[config.mk]
export PLATFORM = ihp-sg13g2
export DESIGN_NAME = convolve_pipe
export DESIGN_NICKNAME = d
export VERILOG_FILES = /design/src/rtl/conv_pkg.sv /design/src/rtl/conv_postproc.sv /design/src/rtl/convolve_pipe.sv
export SDC_FILE = /design/constraint.sdc
export NUM_CORES = 1
export LEC_CHECK = 0
export BUFFER_PORTS_ARGS = -buffer_cell sg13g2_buf_4
export CAP_MARGIN = 5
export CORE_MARGIN = 20
export CORE_UTILIZATION = 55
export CTS_CLUSTER_DIAMETER = 100
export DETAILED_ROUTE_END_ITERATION = 12
export PLACE_DENSITY_LB_ADDON = 0.1
export SYNTH_ARGS = -nofsm -noshare
export SYNTH_HDL_FRONTEND = slang
export SYNTH_HIERARCHICAL = 1
export SYNTH_SLANG_ARGS = --single-unit
[constraint.sdc]
create_clock -name clk -period 2.59 [get_ports clk]
set_clock_uncertainty 0.1 [all_clocks]
set_input_delay 0.1295 -clock clk [delete_from_list [all_inputs] [get_ports clk]]
set_output_delay 0.1295 -clock clk [all_outputs]
set_load 0.01 [all_outputs]
[src/rtl/conv_pkg.sv]
// Shared definitions for the 3x3 convolution engine: mode encoding, kernel coefficients, accumulator sizing.
// Latency: none (declarations only).
// Backpressure: not applicable. Optional saturation counter in the top is enabled by CONV_SAT_COUNT_EN.
package conv_pkg;

    typedef enum logic [2:0] {
        CONV_CLEAR = 3'd0,
        CONV_SOBX  = 3'd1,
        CONV_SOBY  = 3'd2,
        CONV_GAUSS = 3'd3,
        CONV_MAG   = 3'd4
    } conv_mode_e;

    // Coefficients indexed k = row*3 + col, row 0 on top, col 0 on the left.
    localparam int SOBX_K  [9] = '{-1, 0, 1, -2, 0, 2, -1, 0, 1};
    localparam int SOBY_K  [9] = '{-1, -2, -1, 0, 0, 0, 1, 2, 1};
    localparam int GAUSS_K [9] = '{1, 2, 1, 2, 4, 2, 1, 2, 1};

    // Worst case is the Gaussian (weight total 16) plus a sign bit, with one bit of headroom.
    function automatic int conv_sum_w(input int pix_w);
        return pix_w + 6;
    endfunction

endpackage

[src/rtl/conv_postproc.sv]
// Final-stage arithmetic: absolute value, magnitude add, Gaussian round-shift, clip and clip flag.
// Latency: purely combinational; the result register lives in the caller.
// Backpressure: none here; the caller decides when the result is captured.
module conv_postproc
    import conv_pkg::*;
#(
    parameter int PIX_W = 8,
    parameter int SUM_W = conv_sum_w(PIX_W)
) (
    input  logic [2:0]              mode,
    input  logic signed [SUM_W-1:0] sum_a,
    input  logic signed [SUM_W-1:0] sum_b,
    output logic [PIX_W-1:0]        pix,
    output logic                    sat
);

    localparam logic [SUM_W:0] MAX_V = (SUM_W+1)'((1 << PIX_W) - 1);

    logic [SUM_W-1:0]        abs_a;
    logic [SUM_W-1:0]        abs_b;
    logic signed [SUM_W-1:0] rnd;
    logic [SUM_W-1:0]        gsh;
    logic [SUM_W:0]          val;

    // Pick the pre-clip value for the mode, then clip to the pixel range.
    // The Gaussian result is at most 16*max/16 after rounding, so it never clips.
    always_comb begin
        abs_a = sum_a[SUM_W-1] ? -sum_a : sum_a;
        abs_b = sum_b[SUM_W-1] ? -sum_b : sum_b;
        rnd   = sum_a + $signed(SUM_W'(8));
        gsh   = rnd >>> 4;
        case (mode)
            CONV_SOBX, CONV_SOBY: val = {1'b0, abs_a};
            CONV_GAUSS:           val = {1'b0, gsh};
            CONV_MAG:             val = {1'b0, abs_a} + {1'b0, abs_b};
            default:              val = '0;
        endcase
        sat = (val > MAX_V);
        pix = sat ? MAX_V[PIX_W-1:0] : val[PIX_W-1:0];
    end

endmodule

[src/rtl/convolve_pipe.sv]
// 3x3 convolution engine (clear, Sobel X/Y, Gaussian, Sobel magnitude), one window in and one pixel out per cycle.
// Latency: 3 register stages (row sums, full sums, post-processed output).
// Backpressure: all stages advance together only when ena is high and the output slot is empty or being taken; CONV_SAT_COUNT_EN adds sat_count.
module convolve_pipe
    import conv_pkg::*;
#(
    parameter int PIX_W = 8,
    parameter int SUM_W = conv_sum_w(PIX_W)
) (
    input  logic               clk,
    input  logic               resetn,
    input  logic               ena,
    input  logic               in_valid,
    output logic               in_ready,
    input  logic [9*PIX_W-1:0] in_win,
    input  logic [2:0]         in_mode,
    output logic               out_valid,
    input  logic               out_ready,
    output logic [PIX_W-1:0]   out_pix,
    output logic               out_sat
`ifdef CONV_SAT_COUNT_EN
    ,
    output logic [15:0]        sat_count
`endif
);

    logic adv;

    assign adv      = ena & (~out_valid | out_ready);
    assign in_ready = adv;

    // Coefficients are small constants, so each product reduces to a shift and optional negate.
    function automatic logic signed [SUM_W-1:0] wmul(input logic [PIX_W-1:0] p, input int c);
        logic signed [SUM_W-1:0] x;
        x = $signed({{(SUM_W-PIX_W){1'b0}}, p});
        case (c)
            1:       return x;
            2:       return x <<< 1;
            4:       return x <<< 2;
            -1:      return -x;
            -2:      return -(x <<< 1);
            default: return '0;
        endcase
    endfunction

    logic signed [SUM_W-1:0] row_x [3];
    logic signed [SUM_W-1:0] row_y [3];
    logic signed [SUM_W-1:0] row_g [3];
    logic signed [SUM_W-1:0] row_a [3];

    // Per-row weighted sums for every kernel; kernel A follows the mode, Sobel X in magnitude mode.
    always_comb begin
        for (int r = 0; r < 3; r++) begin
            row_x[r] = '0;
            row_y[r] = '0;
            row_g[r] = '0;
            for (int c = 0; c < 3; c++) begin
                row_x[r] = row_x[r] + wmul(in_win[(r*3+c)*PIX_W +: PIX_W], SOBX_K[r*3+c]);
                row_y[r] = row_y[r] + wmul(in_win[(r*3+c)*PIX_W +: PIX_W], SOBY_K[r*3+c]);
                row_g[r] = row_g[r] + wmul(in_win[(r*3+c)*PIX_W +: PIX_W], GAUSS_K[r*3+c]);
            end
            case (in_mode)
                CONV_SOBX, CONV_MAG: row_a[r] = row_x[r];
                CONV_SOBY:           row_a[r] = row_y[r];
                CONV_GAUSS:          row_a[r] = row_g[r];
                default:             row_a[r] = '0;
            endcase
        end
    end

    logic                    s1_vld;
    logic [2:0]              s1_mode;
    logic signed [SUM_W-1:0] s1_a [3];
    logic signed [SUM_W-1:0] s1_b [3];

    // Stage 1: capture row sums and the mode that travels with this beat.
    always_ff @(posedge clk or negedge resetn) begin
        if (!resetn) begin
            s1_vld  <= 1'b0;
            s1_mode <= '0;
            for (int r = 0; r < 3; r++) begin
                s1_a[r] <= '0;
                s1_b[r] <= '0;
            end
        end else if (adv) begin
            s1_vld <= in_valid;
            if (in_valid) begin
                s1_mode <= in_mode;
                for (int r = 0; r < 3; r++) begin
                    s1_a[r] <= row_a[r];
                    s1_b[r] <= row_y[r];
                end
            end
        end
    end

    logic                    s2_vld;
    logic [2:0]              s2_mode;
    logic signed [SUM_W-1:0] s2_a;
    logic signed [SUM_W-1:0] s2_b;

    // Stage 2: fold the three rows into full signed sums.
    always_ff @(posedge clk or negedge resetn) begin
        if (!resetn) begin
            s2_vld  <= 1'b0;
            s2_mode <= '0;
            s2_a    <= '0;
            s2_b    <= '0;
        end else if (adv) begin
            s2_vld <= s1_vld;
            if (s1_vld) begin
                s2_mode <= s1_mode;
                s2_a    <= s1_a[0] + s1_a[1] + s1_a[2];
                s2_b    <= s1_b[0] + s1_b[1] + s1_b[2];
            end
        end
    end

    logic [PIX_W-1:0] pp_pix;
    logic             pp_sat;

    conv_postproc #(
        .PIX_W (PIX_W),
        .SUM_W (SUM_W)
    ) u_postproc (
        .mode  (s2_mode),
        .sum_a (s2_a),
        .sum_b (s2_b),
        .pix   (pp_pix),
        .sat   (pp_sat)
    );

    // Stage 3: output register; it only moves on adv so a stalled result stays put.
    always_ff @(posedge clk or negedge resetn) begin
        if (!resetn) begin
            out_valid <= 1'b0;
            out_pix   <= '0;
            out_sat   <= 1'b0;
        end else if (adv) begin
            out_valid <= s2_vld;
            if (s2_vld) begin
                out_pix <= pp_pix;
                out_sat <= pp_sat;
            end
        end
    end

`ifdef CONV_SAT_COUNT_EN
    // Count clipped results as they leave the engine (only when the pipe really advances), sticking at all-ones.
    always_ff @(posedge clk or negedge resetn) begin
        if (!resetn) begin
            sat_count <= '0;
        end else if (out_valid && out_ready && ena && out_sat && (sat_count != 16'hFFFF)) begin
            sat_count <= sat_count + 16'd1;
        end
    end
`endif

endmodule

* After elaboration in Yosys (flattened, before gate mapping)
Index checks and enable logic that the tools add are counted.
W data, S select, Z words.
** Storage, ports and cells
- Logic and storage cells :: 62
- ROM bits :: 0
- Memories :: 0
- Output and inout bits :: 11
- Bits in latches :: 0
- RAM bits :: 0
- Input bits :: 80
- Register bits :: 116
** Operators by class
- Reduce and logical (&&, ||, !) cells :: 6
- Mux-type cells :: 7
- Shift-type cells :: 0
- $add $sub $neg :: 23
- Multiply operators :: 0
- Div/mod/pow operators :: 0
- Magnitude comparators :: 1
- Eq/ne operators :: 8
- Bitwise operators :: 3
** Operators with widths (count)
- $add A14 B14 Y14 :: 5
- $pmux W14 S2 :: 2
- $pmux W15 S3 :: 1
- $neg A8 Y14 :: 3
- $pmux W14 S3 :: 1
- $add A14 B9 Y14 :: 2
- $mux W14 :: 2
- $neg A14 Y14 :: 2
- $neg A9 Y14 :: 2
- $add A10 B8 Y11 :: 2
- $add A8 B9 Y10 :: 2
- $add A14 B14 Y15 :: 1
- $gt A15 B8 Y1 const B :: 1
- $add A14 B10 Y14 :: 1
- $add A14 B5 Y14 const B :: 1
- $add A11 B9 Y12 :: 1
- $eq A3 B2 Y1 const B :: 4
- $add A9 B10 Y11 :: 1
- $mux W8 :: 1
- $eq A3 B1 Y1 const B :: 2
- $eq A3 B3 Y1 const B :: 2
- $reduce_and A2 Y1 :: 3
- $reduce_or A2 Y1 :: 3
- $and A1 B1 Y1 :: 1
- 2 further kinds :: 2

* Longest topological paths before layout
Gate-level depths: netlist (run 1).
- Depth in word-level cells :: 6
- Mapped depth :: 17

* Cells and area by module
The synthesis (run 1) kept the hierarchy.
** Modules (own cells, without submodules)
- convolve_pipe :: area an instance 17556.4 um^2, instances 1, cells an instance 1369
- conv_postproc :: area an instance 2088.1 um^2, instances 1, cells an instance 198

* Worst setup path before layout (run 1)
OpenSTA, ideal clock, no wires.
- Kind :: input port to flip-flop
- From :: in in_win[2]
- To :: reg s1_a[34] (netlist name)
- Stages :: 15
- Data required time :: 2.371 ns
- Arrival :: 1.997 ns
- Slack :: 0.374 ns
- Cell sequence :: buf_4 > xor2_1 > xor2_1 > mux2_1 > a221oi_1 > nand2b_2 > a221oi_1 > buf_2 > buf_4 > and3_1 > a221oi_1 > nor4_1 > o21ai_1 > a221oi_1 > mux2_1
** On the way
- Cells in the longest elaborated chain, start to end :: 4
- Elaborated cells on any way between the ends :: 7
** Ends and longest elaborated chain
- start: declaration :: line convolve_pipe.sv:15 : input logic [9*PIX_W-1:0] in_win,
- $neg A8 Y14 :: line convolve_pipe.sv:40 : -1: return -x;
- $add A14 B14 Y14 (2 in series) :: line convolve_pipe.sv:59 : row_y[r] = row_y[r] + wmul(in_win[(r*3+c)*PIX_W +: PIX_W], SOBY_K[r*3+c]);
- $pmux W14 S3 (*) :: line convolve_pipe.sv:62 : case (in_mode)
- end signal: indexed assignment :: line convolve_pipe.sv:90 : s1_a[r] <= row_a[r];
- end: declaration :: line convolve_pipe.sv:73 : logic signed [SUM_W-1:0] s1_a [3];
Mark *: on every way between the ends. The rest lies on a longest branch, timed or not.
A chain may end at the register's enable or synchronous reset.

* Worst setup path after layout (run 1)
- From :: reg s1_a[18] (netlist name)
- To :: reg s2_a[10]
** On the way
- Cells in the longest elaborated chain, start to end :: 2
** Ends and longest elaborated chain
- $add A14 B14 Y14 (2 in series) :: line convolve_pipe.sv:113 : s2_a <= s1_a[0] + s1_a[1] + s1_a[2];
- end signal: assignment :: line convolve_pipe.sv:113
- end: declaration :: line convolve_pipe.sv:99 : logic signed [SUM_W-1:0] s2_a;
Every way passes these cells.

==> impl_results.md, run 1 <==
- Largest net degree at the start of global routing: 17
- Detailed Route WL: 40.5 mm
- Highest clock rate: 412 MHz
- Syn_nets: 1647
- Synthesized area: 19600 um2
- Total of max-cap violations: 0
- DIE HEIGHT: 229 um
- Maximum VDD drop: 17.4 mV
- Die span in x: 229 um
- CTS tree: done
- Slew margin rel.: 79.3%
- WP data required: 2.67 ns
- Worst-margin pin slew: 0.518 ns
- Top-area cell type share of the netlist area: 24.9%
- Fin nets: 1761
- Failing checks: fanout limit
- # setup viols final: 0
- Fin. max-slew vios: 0
- Post-DP HPWL: 33.6 mm
- Skew-Pair Late Insertion Delay: 0.30 ns
- Synth cell types: 36
- Final Hold Fails: 0
- Clk buf depth: 2
- Ports: 91
- # Taps: 0
- Register area share after synthesis: 24.9%
- CP Max Fanout: 5
- Outcome: complete, but fails checks
- Vias per inst: 6.47
- Period utilization: 93.7%
- Initial antenna violation count: 0
- Minimum clock period: 2.43 ns
- Synthesis-to-finish area growth: 10.7%
- Root buffer cell: buf_8
- Syn avg cell area: 12.5 um2
- Final setup margin: 0.163 ns
- Hold_ws: 0.0214 ns
- CP Class: reg2reg
- Syn Inst Count: 1567
- CP Capture Type: flip-flop
- TritonCTS Buffers: 17
- Initial drt markers: 622
- Share of layout cells above drive strength 1: 7.87%
- Hold Crit Class: in2reg
- First-pass detailed-route iteration total: 4
- IO Port Bufs: 90
- Overflow after GRT: 0
- Antenna Cells: 0
- Starting Density: 56.2%
- Tot GR Track Use: 10.2%
- Die area: 52400 um2
- Core region area: 34900 um2
- Vias in the first global route: 10827
- CTS H-tree lvls: 4
- Residual DRC count: 0
- Wire per inst: 23.9 um
- Synth area leaders: dfrbpq_1 25%, xnor2_1 13%, o21ai_1 9.1%
- Power Density: 391 nW/um2
- WP data arrival: 2.51 ns
- Synth area leader: dfrbpq_1
- Routed Antenna Nets: 0
- Total power: 8.51 mW
- First-pass GRT wire length: 64.6 mm
- Worst slack, placed: 0.0789 ns
- Sink Count: 100
- Yosys warns: 4
- Synthesized flop and latch total: 100
- Pins over their fanout limit: 1
- Worst-path clk slew: 0.03 ns
- Row cnt: 49
- GP Congestion: 0.545
- Crit start category: flip-flop
- Via count: 10945
- Pleak: 935 nW
cell usage in the layout (no fill, tap or decap):
| cell | n |
|---|---|
| buf_2 | 11 |
| or4_1 | 5 |
| dfrbpq_1 | 100 |
| nand2b_1 | 34 |
| mux2_1 | 35 |
| nor4_2 | 5 |
| or2_2 | 1 |
| buf_8 | 1 |
| a22oi_1 | 48 |
| nand2_2 | 1 |
| buf_16 | 16 |
| nor3_2 | 2 |
| and2_1 | 35 |
| o21ai_1 | 197 |
| or3_1 | 19 |
| nand2b_2 | 1 |
| mux2_2 | 1 |
| a21oi_2 | 4 |
| a221oi_1 | 38 |
| nand3b_1 | 9 |
| inv_1 | 95 |
| buf_1 | 102 |
| and3_1 | 18 |
| nor2b_1 | 29 |
| and4_1 | 4 |
| a21oi_1 | 106 |
| nand3_1 | 47 |
| nand4_1 | 25 |
| nor2_1 | 101 |
| or2_1 | 24 |
| a21o_1 | 48 |
| dlygate4sd3_1 | 2 |
| nor3_1 | 36 |
| nor4_1 | 10 |
| nand2_1 | 177 |
| buf_4 | 90 |
| xor2_1 | 43 |
| xnor2_1 | 171 |
state kept, by name, summed over array words and instances, names as in the netlist:
signal / cells
s1_vld: 1
s2_a: 14
s2_b: 14
s1_b: 21
out_sat: 1
s1_mode: 3
out_pix: 8
s2_mode: 3
s1_a: 33
out_valid: 1
s2_vld: 1
cell usage after synthesis:
cell type  count
a21o_1        48
a21oi_1      106
a21oi_2        4
a221oi_1      38
a22oi_1       48
and2_1        35
and3_1        18
and4_1         4
buf_1         91
buf_2          8
buf_4          9
buf_8          2
dfrbpq_1     100
inv_1         83
mux2_1        35
mux2_2         1
nand2_1      177
nand2_2        1
nand2b_1      34
nand2b_2       1
nand3_1       47
nand3b_1       9
nand4_1       25
nor2_1       101
nor2b_1       29
nor3_1        37
nor3_2         1
nor4_1        11
nor4_2         4
o21ai_1      197
or2_1         24
or2_2          1
or3_1         19
or4_1          5
xnor2_1      171
xor2_1        43
area by class of cell:
type	instances	area [um2]
sequential	100	4900
inverter	83	452
clock inverter	12	65.3
fill	1939	13200
multi-input combinational	1274	13400
clock buffer	17	749
timing repair buffer	205	2180
worst max-delay path: stages (launching register included):
cell      delay, ns
dfrbpq_1       0.22
xor2_1         0.14
xnor2_1        0.13
buf_2          0.13
o21ai_1        0.10
and2_1         0.12
a22oi_1        0.08
buf_2          0.11
a221oi_1       0.28
nor4_2         0.09
buf_1          0.09
buf_1          0.10
o21ai_1        0.12
mux2_1         0.12
nand4_1        0.14
mux2_1         0.17
nand3_1        0.07
stage by stage:
stage | cells | util (%) | TNS, ns | cell area (um2)
after global routing | 1691 | 62.2 | -0.0735 | 21700
final | 1691 | 62.2 | 0 | 21700
after floorplan | 1567 | - | 0 | 19600
after global placement | 1649 | 59.5 | 0 | 20800
after CTS | 1680 | 61.9 | 0 | 21600
after detailed placement | 1649 | 59.5 | 0 | 20800
report_power, final:
part / switching [mW] / internal, mW
Clock: 0.459 / 0.939
Sequential: 0.420 / 2.84
Combinational: 2.11 / 1.75
Total: 2.99 / 5.53
what timing repair did:
| action | CTS | global route |
|---|---|---|
| endpoints found under the hold margin | 4 | 0 |
| setup endpoints to repair | 0 | 11 |
| resized for setup | 0 | 4 |
| setup buffers | 0 | 11 |
| hold buffers | 2 | 0 |
cells by family (layout without fill, tap and decap cells):
group	after synthesis	after routing	share of synthesized area, %
AO/OA/AOI/OAI	441	441	22.9
XOR/XNOR	214	214	15.8
buffers and inverters	193	317	6.94
flip-flops	100	100	24.9
multiplexers	36	36	3.33
AND/OR/NAND/NOR	583	583	26.1
metal layers:
layer	vias up	part of all wire (%)	track usage (%)	wire, um
Metal1	5713	-	-	-
Metal2	4973	51	25.2	20800
Metal3	257	45	16.5	18100
Metal4	2	3.8	0.0843	1550
Metal5	-	0	0	0
path summary, 6_finish.rpt:
path	depth (start not counted)	slack [ns]	endpoint	from
max in group asynchronous	5	1.34	s2_b[1]	resetn
worst max-delay path	16	0.16	s2_a[10]	s1_a[18]
worst min register to register	2	0.18	s1_mode[2]	s1_mode[2]
worst min-delay path	3	0.02	s1_mode[2]	in_mode[2]
worst max register to register	16	0.16	s2_a[10]	s1_a[18]
min in group asynchronous	2	0.30	out_valid	resetn
(Power assumes the default switching activity.)
==> inputs of run 2 (changes only) <==
--- a/config.mk
+++ b/config.mk
@@ -11,7 +11,7 @@
 export CORE_UTILIZATION = 55
 export CTS_CLUSTER_DIAMETER = 100
 export DETAILED_ROUTE_END_ITERATION = 12
-export PLACE_DENSITY_LB_ADDON = 0.1
+export PLACE_DENSITY_LB_ADDON = 0.25
 export SYNTH_ARGS = -nofsm -noshare
 export SYNTH_HDL_FRONTEND = slang
 export SYNTH_HIERARCHICAL = 1
==> run 2 against run 1 <==
The run still ends with fanout limit unresolved. Critical path type unchanged. Global-route usage shrank 0.22 points. Cell count down 0.77%. Routed wire length fell by 1.7%. Hold slack improved by 0.011 ns. Flip-flop and latch count unchanged. Largest power group unchanged. Non-clock buffer count fell by 13.
==> impl_results.md, run 2 (same netlist as run 1, synthesis figures left out) <==
- CP bufs+invs: 0 (was 4)
- GP Congestion: 0.525 (was 0.545)
- Initial drt markers: 669 (was 622)
- Slowest CP cell: dfrbpq_1 (was a221oi_1)
- Root buffer cell: buf_8 (unchanged)
- Row cnt: 49 (unchanged)
- Highest clock rate: 412 MHz (about the same)
- Die area: 52400 um2 (unchanged)
- Routed Antenna Nets: 0 (unchanged)
- DIE HEIGHT: 229 um (unchanged)
- Max FFs per register: 33 (unchanged)
- Placed Area: 20700 um2 (was 20800 um2)
- Largest reg by FF count: s1_a (unchanged)
- Vias in the first global route: 10507 (was 10827)
- Overflow after GRT: 0 (unchanged)
- Post-DP HPWL: 33.1 mm (was 33.6 mm)
- Maximum VDD drop: 6.73 mV (was 17.4 mV)
- Crit path depth: 12 (was 16)
- Power Density: 392 nW/um2 (was 391 nW/um2)
- Starting Density: 56.2% (unchanged)
- Tot GR Track Use: 10.0% (was 10.2%)
- Core region area: 34900 um2 (unchanged)
- # Taps: 0 (unchanged)
- Final instance area: 21600 um2 (was 21700 um2)
- Hold Crit Class: in2reg (unchanged)
- CP Class: reg2reg (unchanged)
- CTS resizes: 0 (unchanged)
- Outcome: complete, but fails checks (unchanged)
- CP delay by family, top: compound AO/OA/AOI/OAI gates (unchanged)
- Largest regs: s1_a: 33 flops, s1_b: 21 flops (unchanged)
- Final Hold Fails: 0 (unchanged)
- First-pass detailed-route iteration total: 5 (was 4)
- Period utilization: 93.8% (was 93.7%)
- CTS H-tree lvls: 4 (unchanged)
- Antenna Cells: 0 (unchanged)
- WP data arrival: 2.51 ns (about the same)
- Fin nets: 1748 (was 1761)
- CP dominant cell by count: o21ai_1
- Reg2Reg Depth: 12 (was 16)
- Die span in x: 229 um (unchanged)
- Slew margin rel.: 81.0% (was 79.3%)
- CTS tree: done (unchanged)
- Sink Count: 100 (unchanged)
- Most frequent cells in the layout: 197 x o21ai_1, 177 x nand2_1, 171 x xnor2_1 (unchanged)
- Pins over their fanout limit: 1 (unchanged)
- Total power: 8.47 mW (was 8.51 mW)
- Most common cell after layout, fill and taps aside: o21ai_1 (unchanged)
- Largest net degree at the start of global routing: 17 (unchanged)
- Fin util: 61.9% (was 62.2%)
- Setup TNS: 0 ns (unchanged)
- Wire per inst: 23.7 um (was 23.9 um)
- Worst path max stage delay: 0.21 ns (was 0.28 ns)
- Fin. max-slew vios: 0 (unchanged)
- Ports: 91 (unchanged)
- First-pass GRT wire length: 63.7 mm (was 64.6 mm)
- Vias per inst: 6.53 (was 6.47)
- Skew-Pair Late Insertion Delay: 0.30 ns (about the same)
- Failing checks: fanout limit (unchanged)
- Worst-path clk slew: 0.03 ns (about the same)
- Crit start category: flip-flop (unchanged)
- Total of max-cap violations: 0 (unchanged)
- Worst-margin pin slew: 0.475 ns (was 0.518 ns)
- # setup viols final: 0 (unchanged)
- Detailed Route WL: 39.8 mm (was 40.5 mm)
- Initial antenna violation count: 0 (unchanged)
- CP Cell Sequence: xnor2_1, xnor2_1, o21ai_1, nand4_1, a22oi_1, a22oi_1, nor3_2, a21oi_2, o21ai_1, o21ai_1, a221oi_1, a21o_1 (was xor2_1, xnor2_1, buf_2, o21ai_1, and2_1, a22oi_1, buf_2, a221oi_1, nor4_2, buf_1, buf_1, o21ai_1, mux2_1, nand4_1, mux2_1, nand3_1)
- Worst hold stages: 3 (unchanged)
- Pleak: 947 nW (was 935 nW)
- WP data required: 2.67 ns (about the same)
- Residual DRC count: 0 (unchanged)
- Via count: 10950 (was 10945)
- Clk buf depth: 2 (unchanged)
- IO Port Bufs: 90 (unchanged)
- TritonCTS Buffers: 17 (unchanged)
- CP Capture Type: flip-flop (unchanged)
- Hold_ws: 0.0328 ns (was 0.0214 ns)
- Share of layout cells above drive strength 1: 7.27% (was 7.87%)
- Synthesis-to-finish area growth: 10.0% (was 10.7%)
- CP Max Fanout: 8 (was 5)
- Minimum clock period: 2.43 ns (about the same)
==> run 2: cell types whose count changed in the layout (fill, tap and decap cells not counted) <==
cell	before	now
buf_1	102	98
buf_2	11	2
nor3_1	36	37
nor3_2	2	1
nor4_1	10	11
nor4_2	5	4
==> run 2: per-stage QoR <==
stage	setup WS (ns)	instances
floorplan	0.374	1567
global placement	0.120	1642
detailed placement	0.0247	1642
CTS	0.0625	1673
global route	-0.0136	1678
finish	0.161	1678
==> run 2: final cells by class <==
class | count | area, um2
multi-input combinational | 1274 | 13400
inverter | 83 | 452
clock buffer | 17 | 749
fill | 1923 | 13300
timing repair buffer | 192 | 2070
sequential | 100 | 4900
clock inverter | 12 | 65.3
==> run 2: routing by layer <==
| layer | global-route usage, % | up-vias | wire length, um |
|---|---|---|---|
| Metal1 | - | 5702 | - |
| Metal3 | 15.9 | 305 | 17700 |
| Metal2 | 25.0 | 4941 | 20600 |
| Metal4 | 0.0758 | 2 | 1520 |
| Metal5 | 0 | - | 9 |
==> run 2: timing repair <==
item,in CTS,in global routing
endpoints found under the setup margin,0,4
hold endpoints to repair,6,0
hold buffers,2,0
setup buffers,0,5
==> run 2: final timing paths <==
| kind | slack (ns) | startpoint | to |
|---|---|---|---|
| min in group asynchronous | 0.31 | resetn | s1_b[29] |
| max in group asynchronous | 1.32 | resetn | s1_a[21] |
| max reg2reg | 0.16 | s1_a[16] | s2_a[12] |
| min reg2reg | 0.19 | s1_mode[2] | s1_mode[2] |
| max | 0.16 | s1_a[16] | s2_a[12] |
| min | 0.03 | in_mode[2] | s1_mode[2] |
==> run 2: power breakdown <==
part,internal (mW),switching [mW]
clock network,0.938,0.466
logic,1.73,2.07
registers,2.84,0.435
total,5.50,2.97
==> run 2: worst min-delay path: stages <==
cell     delay, ns
buf_4         0.07
inv_1         0.11
o21ai_1       0.09
==> inputs of run 3 (changes only) <==
--- a/config.mk
+++ b/config.mk
@@ -6,7 +6,6 @@
 export NUM_CORES = 1
 export LEC_CHECK = 0
 export BUFFER_PORTS_ARGS = -buffer_cell sg13g2_buf_4
-export CAP_MARGIN = 5
 export CORE_MARGIN = 20
 export CORE_UTILIZATION = 55
 export CTS_CLUSTER_DIAMETER = 100
==> constraint.sdc (replaced) <==
create_clock -name clk -period 2 [get_ports clk]
set_clock_uncertainty 0.1 [all_clocks]
set_input_delay 0.1 -clock clk [delete_from_list [all_inputs] [get_ports clk]]
set_output_delay 0.1 -clock clk [all_outputs]
set_load 0.01 [all_outputs]
==> run 3 against run 2 <==
The run ends with fanout limit, setup timing unresolved. Critical path depth rose by 5. Register-to-register slack got worse by 0.56 ns. Non-clock buffer count rose by 307. Clock-buffer cell count did not move. Flip-flop and latch count did not move. Via count rose by 14%. Die area did not move. Critical path type unchanged. Largest cell class unchanged. Largest power group unchanged. Highest routed layer unchanged.
==> impl_results.md, run 3 (same netlist as run 1, synthesis figures left out) <==
- Outcome: complete, but fails checks (unchanged)
- Failing checks: fanout limit, setup timing (was fanout limit)
- Sw Share: 35.0% (about the same)
- TritonCTS Buffers: 17 (unchanged)
- Die area: 52400 um2 (unchanged)
- Fin nets: 2055 (was 1748)
- Via count: 12484 (was 10950)
- Largest regs: s1_a: 33 flops, s1_b: 21 flops (unchanged)
- GP Congestion: 0.530 (was 0.525)
- Comb pwr share: 50.4% (was 44.8%)
- Period utilization: 120% (was 93.8%)
- Maximum VDD drop: 19.0 mV (was 6.73 mV)
- Non-Filler Instances: 1985 (was 1678)
- Routed Antenna Nets: 0 (unchanged)
- WP data required: 2.08 ns (was 2.67 ns)
- Crit start category: flip-flop (unchanged)
- Net load switching power: 4.22 mW (was 2.97 mW)
- Most frequent cells in the layout: 347 x buf_1, 197 x o21ai_1, 171 x xnor2_1 (was 197 x o21ai_1, 177 x nand2_1, 171 x xnor2_1)
- Final setup margin: -0.401 ns (was 0.161 ns)
- Wire per inst: 22.3 um (was 23.7 um)
- # setup viols final: 8 (was 0)
- Placed Cells: 1903 (was 1642)
- Most common cell after layout, fill and taps aside: buf_1 (was o21ai_1)
- Vias in the first global route: 11784 (was 10507)
- Reg2Reg Setup Slack: -0.40 ns (was 0.16 ns)
- Vias per inst: 6.29 (was 6.53)
- Starting Density: 56.2% (unchanged)
- Metal4 wire len: 2.51 mm (was 1.52 mm)
- Pleak: 817 nW (was 947 nW)
- P_int: 7.82 mW (was 5.50 mW)
- Largest net degree at the start of global routing: 17 (unchanged)
- Tot GR Track Use: 11.0% (was 10.0%)
- CTS H-tree lvls: 4 (unchanged)
- Synthesis-to-finish area growth: 23.9% (was 10.0%)
- Core region area: 34900 um2 (unchanged)
- Total power: 12.0 mW (was 8.47 mW)
- Fin. max-slew vios: 0 (unchanged)
- CP Class: reg2reg (unchanged)
- Max FFs per register: 33 (unchanged)
- Reg power frac: 34.6% (was 38.6%)
- Total of max-cap violations: 0 (unchanged)
- Worst-path clk slew: 0.03 ns (about the same)
- Detailed Route WL: 44.3 mm (was 39.8 mm)
- Residual DRC count: 0 (unchanged)
- Hold Crit Class: in2reg (unchanged)
- Die span in x: 229 um (unchanged)
- Unrepaired setup endpoints after global routing: true
- IO Port Bufs: 90 (unchanged)
- Initial antenna violation count: 0 (unchanged)
- Power Density: 495 nW/um2 (was 392 nW/um2)
- Clock power frac: 15.0% (was 16.6%)
- Metal3 WL post-DR: 18.8 mm (was 17.7 mm)
- Minimum clock period: 2.40 ns (was 2.43 ns)
- First-pass GRT wire length: 70.4 mm (was 63.7 mm)
- First-pass detailed-route iteration total: 5 (unchanged)
- Sink Count: 100 (unchanged)
- Slew margin rel.: 81.6% (was 81.0%)
- CP Capture Type: flip-flop (unchanged)
- Post-DP HPWL: 35.8 mm (was 33.1 mm)
- Pins over their fanout limit: 1 (unchanged)
- Overflow after GRT: 0 (unchanged)
- Metal2 WL: 22.9 mm (was 20.6 mm)
- # Taps: 0 (unchanged)
- CP Max Fanout: 7 (was 8)
- Final Hold Fails: 0 (unchanged)
- Initial drt markers: 747 (was 669)
- Largest reg by FF count: s1_a (unchanged)
- DIE HEIGHT: 229 um (unchanged)
- WP data arrival: 2.48 ns (was 2.51 ns)
- Row cnt: 49 (unchanged)
- Antenna Cells: 0 (unchanged)
- Root buffer cell: buf_8 (unchanged)
- CTS tree: done (unchanged)
- Highest clock rate: 416 MHz (was 412 MHz)
- Ports: 91 (unchanged)
- Worst-margin pin slew: 0.460 ns (was 0.475 ns)
- Share of layout cells above drive strength 1: 11.4% (was 7.27%)
- Clk buf depth: 2 (unchanged)
- Skew-Pair Late Insertion Delay: 0.30 ns (about the same)
run 3: per-stage QoR:
step	worst slack, ns	utilization, %	hold WS (ns)	instance area (um2)	setup TNS [ns]
2_1_floorplan	-0.128	-	0.0970	19800	-0.908
3_3_place_gp	-0.161	65.1	0.176	22700	-1.95
3_5_place_dp	-0.283	65.1	0.181	22700	-3.96
4_1_cts	-0.183	68.2	0.000814	23800	-0.969
5_1_grt	-0.552	69.7	0.0186	24300	-4.19
6_report	-0.401	69.7	0.0162	24300	-1.85
run 3: power groups by stage:
| stage | combinational, mW | sequential [mW] | clock, mW |
|---|---|---|---|
| global placement | 5.45 | 4.15 | 0 |
| global route | 6.65 | 4.24 | 1.90 |
| CTS | 5.74 | 4.15 | 1.83 |
| finish | 6.06 | 4.17 | 1.81 |
| detailed placement | 5.60 | 4.17 | 0 |
| floorplan | 3.88 | 4.03 | 0 |
run 3: worst max-delay path, cell delays in order, from the launching register on:
cell      delay, ns
dfrbpq_2       0.18
xnor2_1        0.10
xnor2_1        0.13
o21ai_1        0.15
buf_1          0.11
nand4_1        0.09
buf_2          0.11
buf_4          0.08
a21oi_2        0.08
a22oi_1        0.14
buf_1          0.13
nor3_2         0.14
a21oi_2        0.17
buf_1          0.11
or4_1          0.20
nand4_1        0.07
mux2_1         0.17
nand3_1        0.03
run 3: area by class of cell:
type,count,area [um2]
Timing Repair Buffer,499,4560
Sequential cell,100,4920
Inverter,83,452
Clock buffer,17,749
Fill cell,1772,10600
Multi-Input combinational cell,1274,13600
Clock inverter,12,65.3
run 3: per-layer routing:
layer	part of all wire [%]	vias up	track usage, %
Metal2	52	5701	28.4
Metal4	5.7	4	0.101
Metal5	0.17	-	0
Metal1	-	6328	-
Metal3	42	451	16.9
run 3: worst paths after layout:
kind	from	end	cells past startpoint
max in group asynchronous	resetn	s1_b[0]	4
min in group asynchronous	resetn	s1_b[6]	2
worst min register to register	s1_mode[0]	s1_mode[0]	2
worst min-delay path	in_win[15]	s1_b[37]	4
worst max register to register	s1_a[16]	s2_a[10]	17
worst max-delay path	s1_a[16]	s2_a[10]	17
run 3: what timing repair did:
item	in CTS	in global routing
hold buffers	4	0
setup buffers	18	44
setup endpoints to repair	12	36
resized for setup	7	65
pin swaps	14	84
endpoints found under the hold margin	6	0
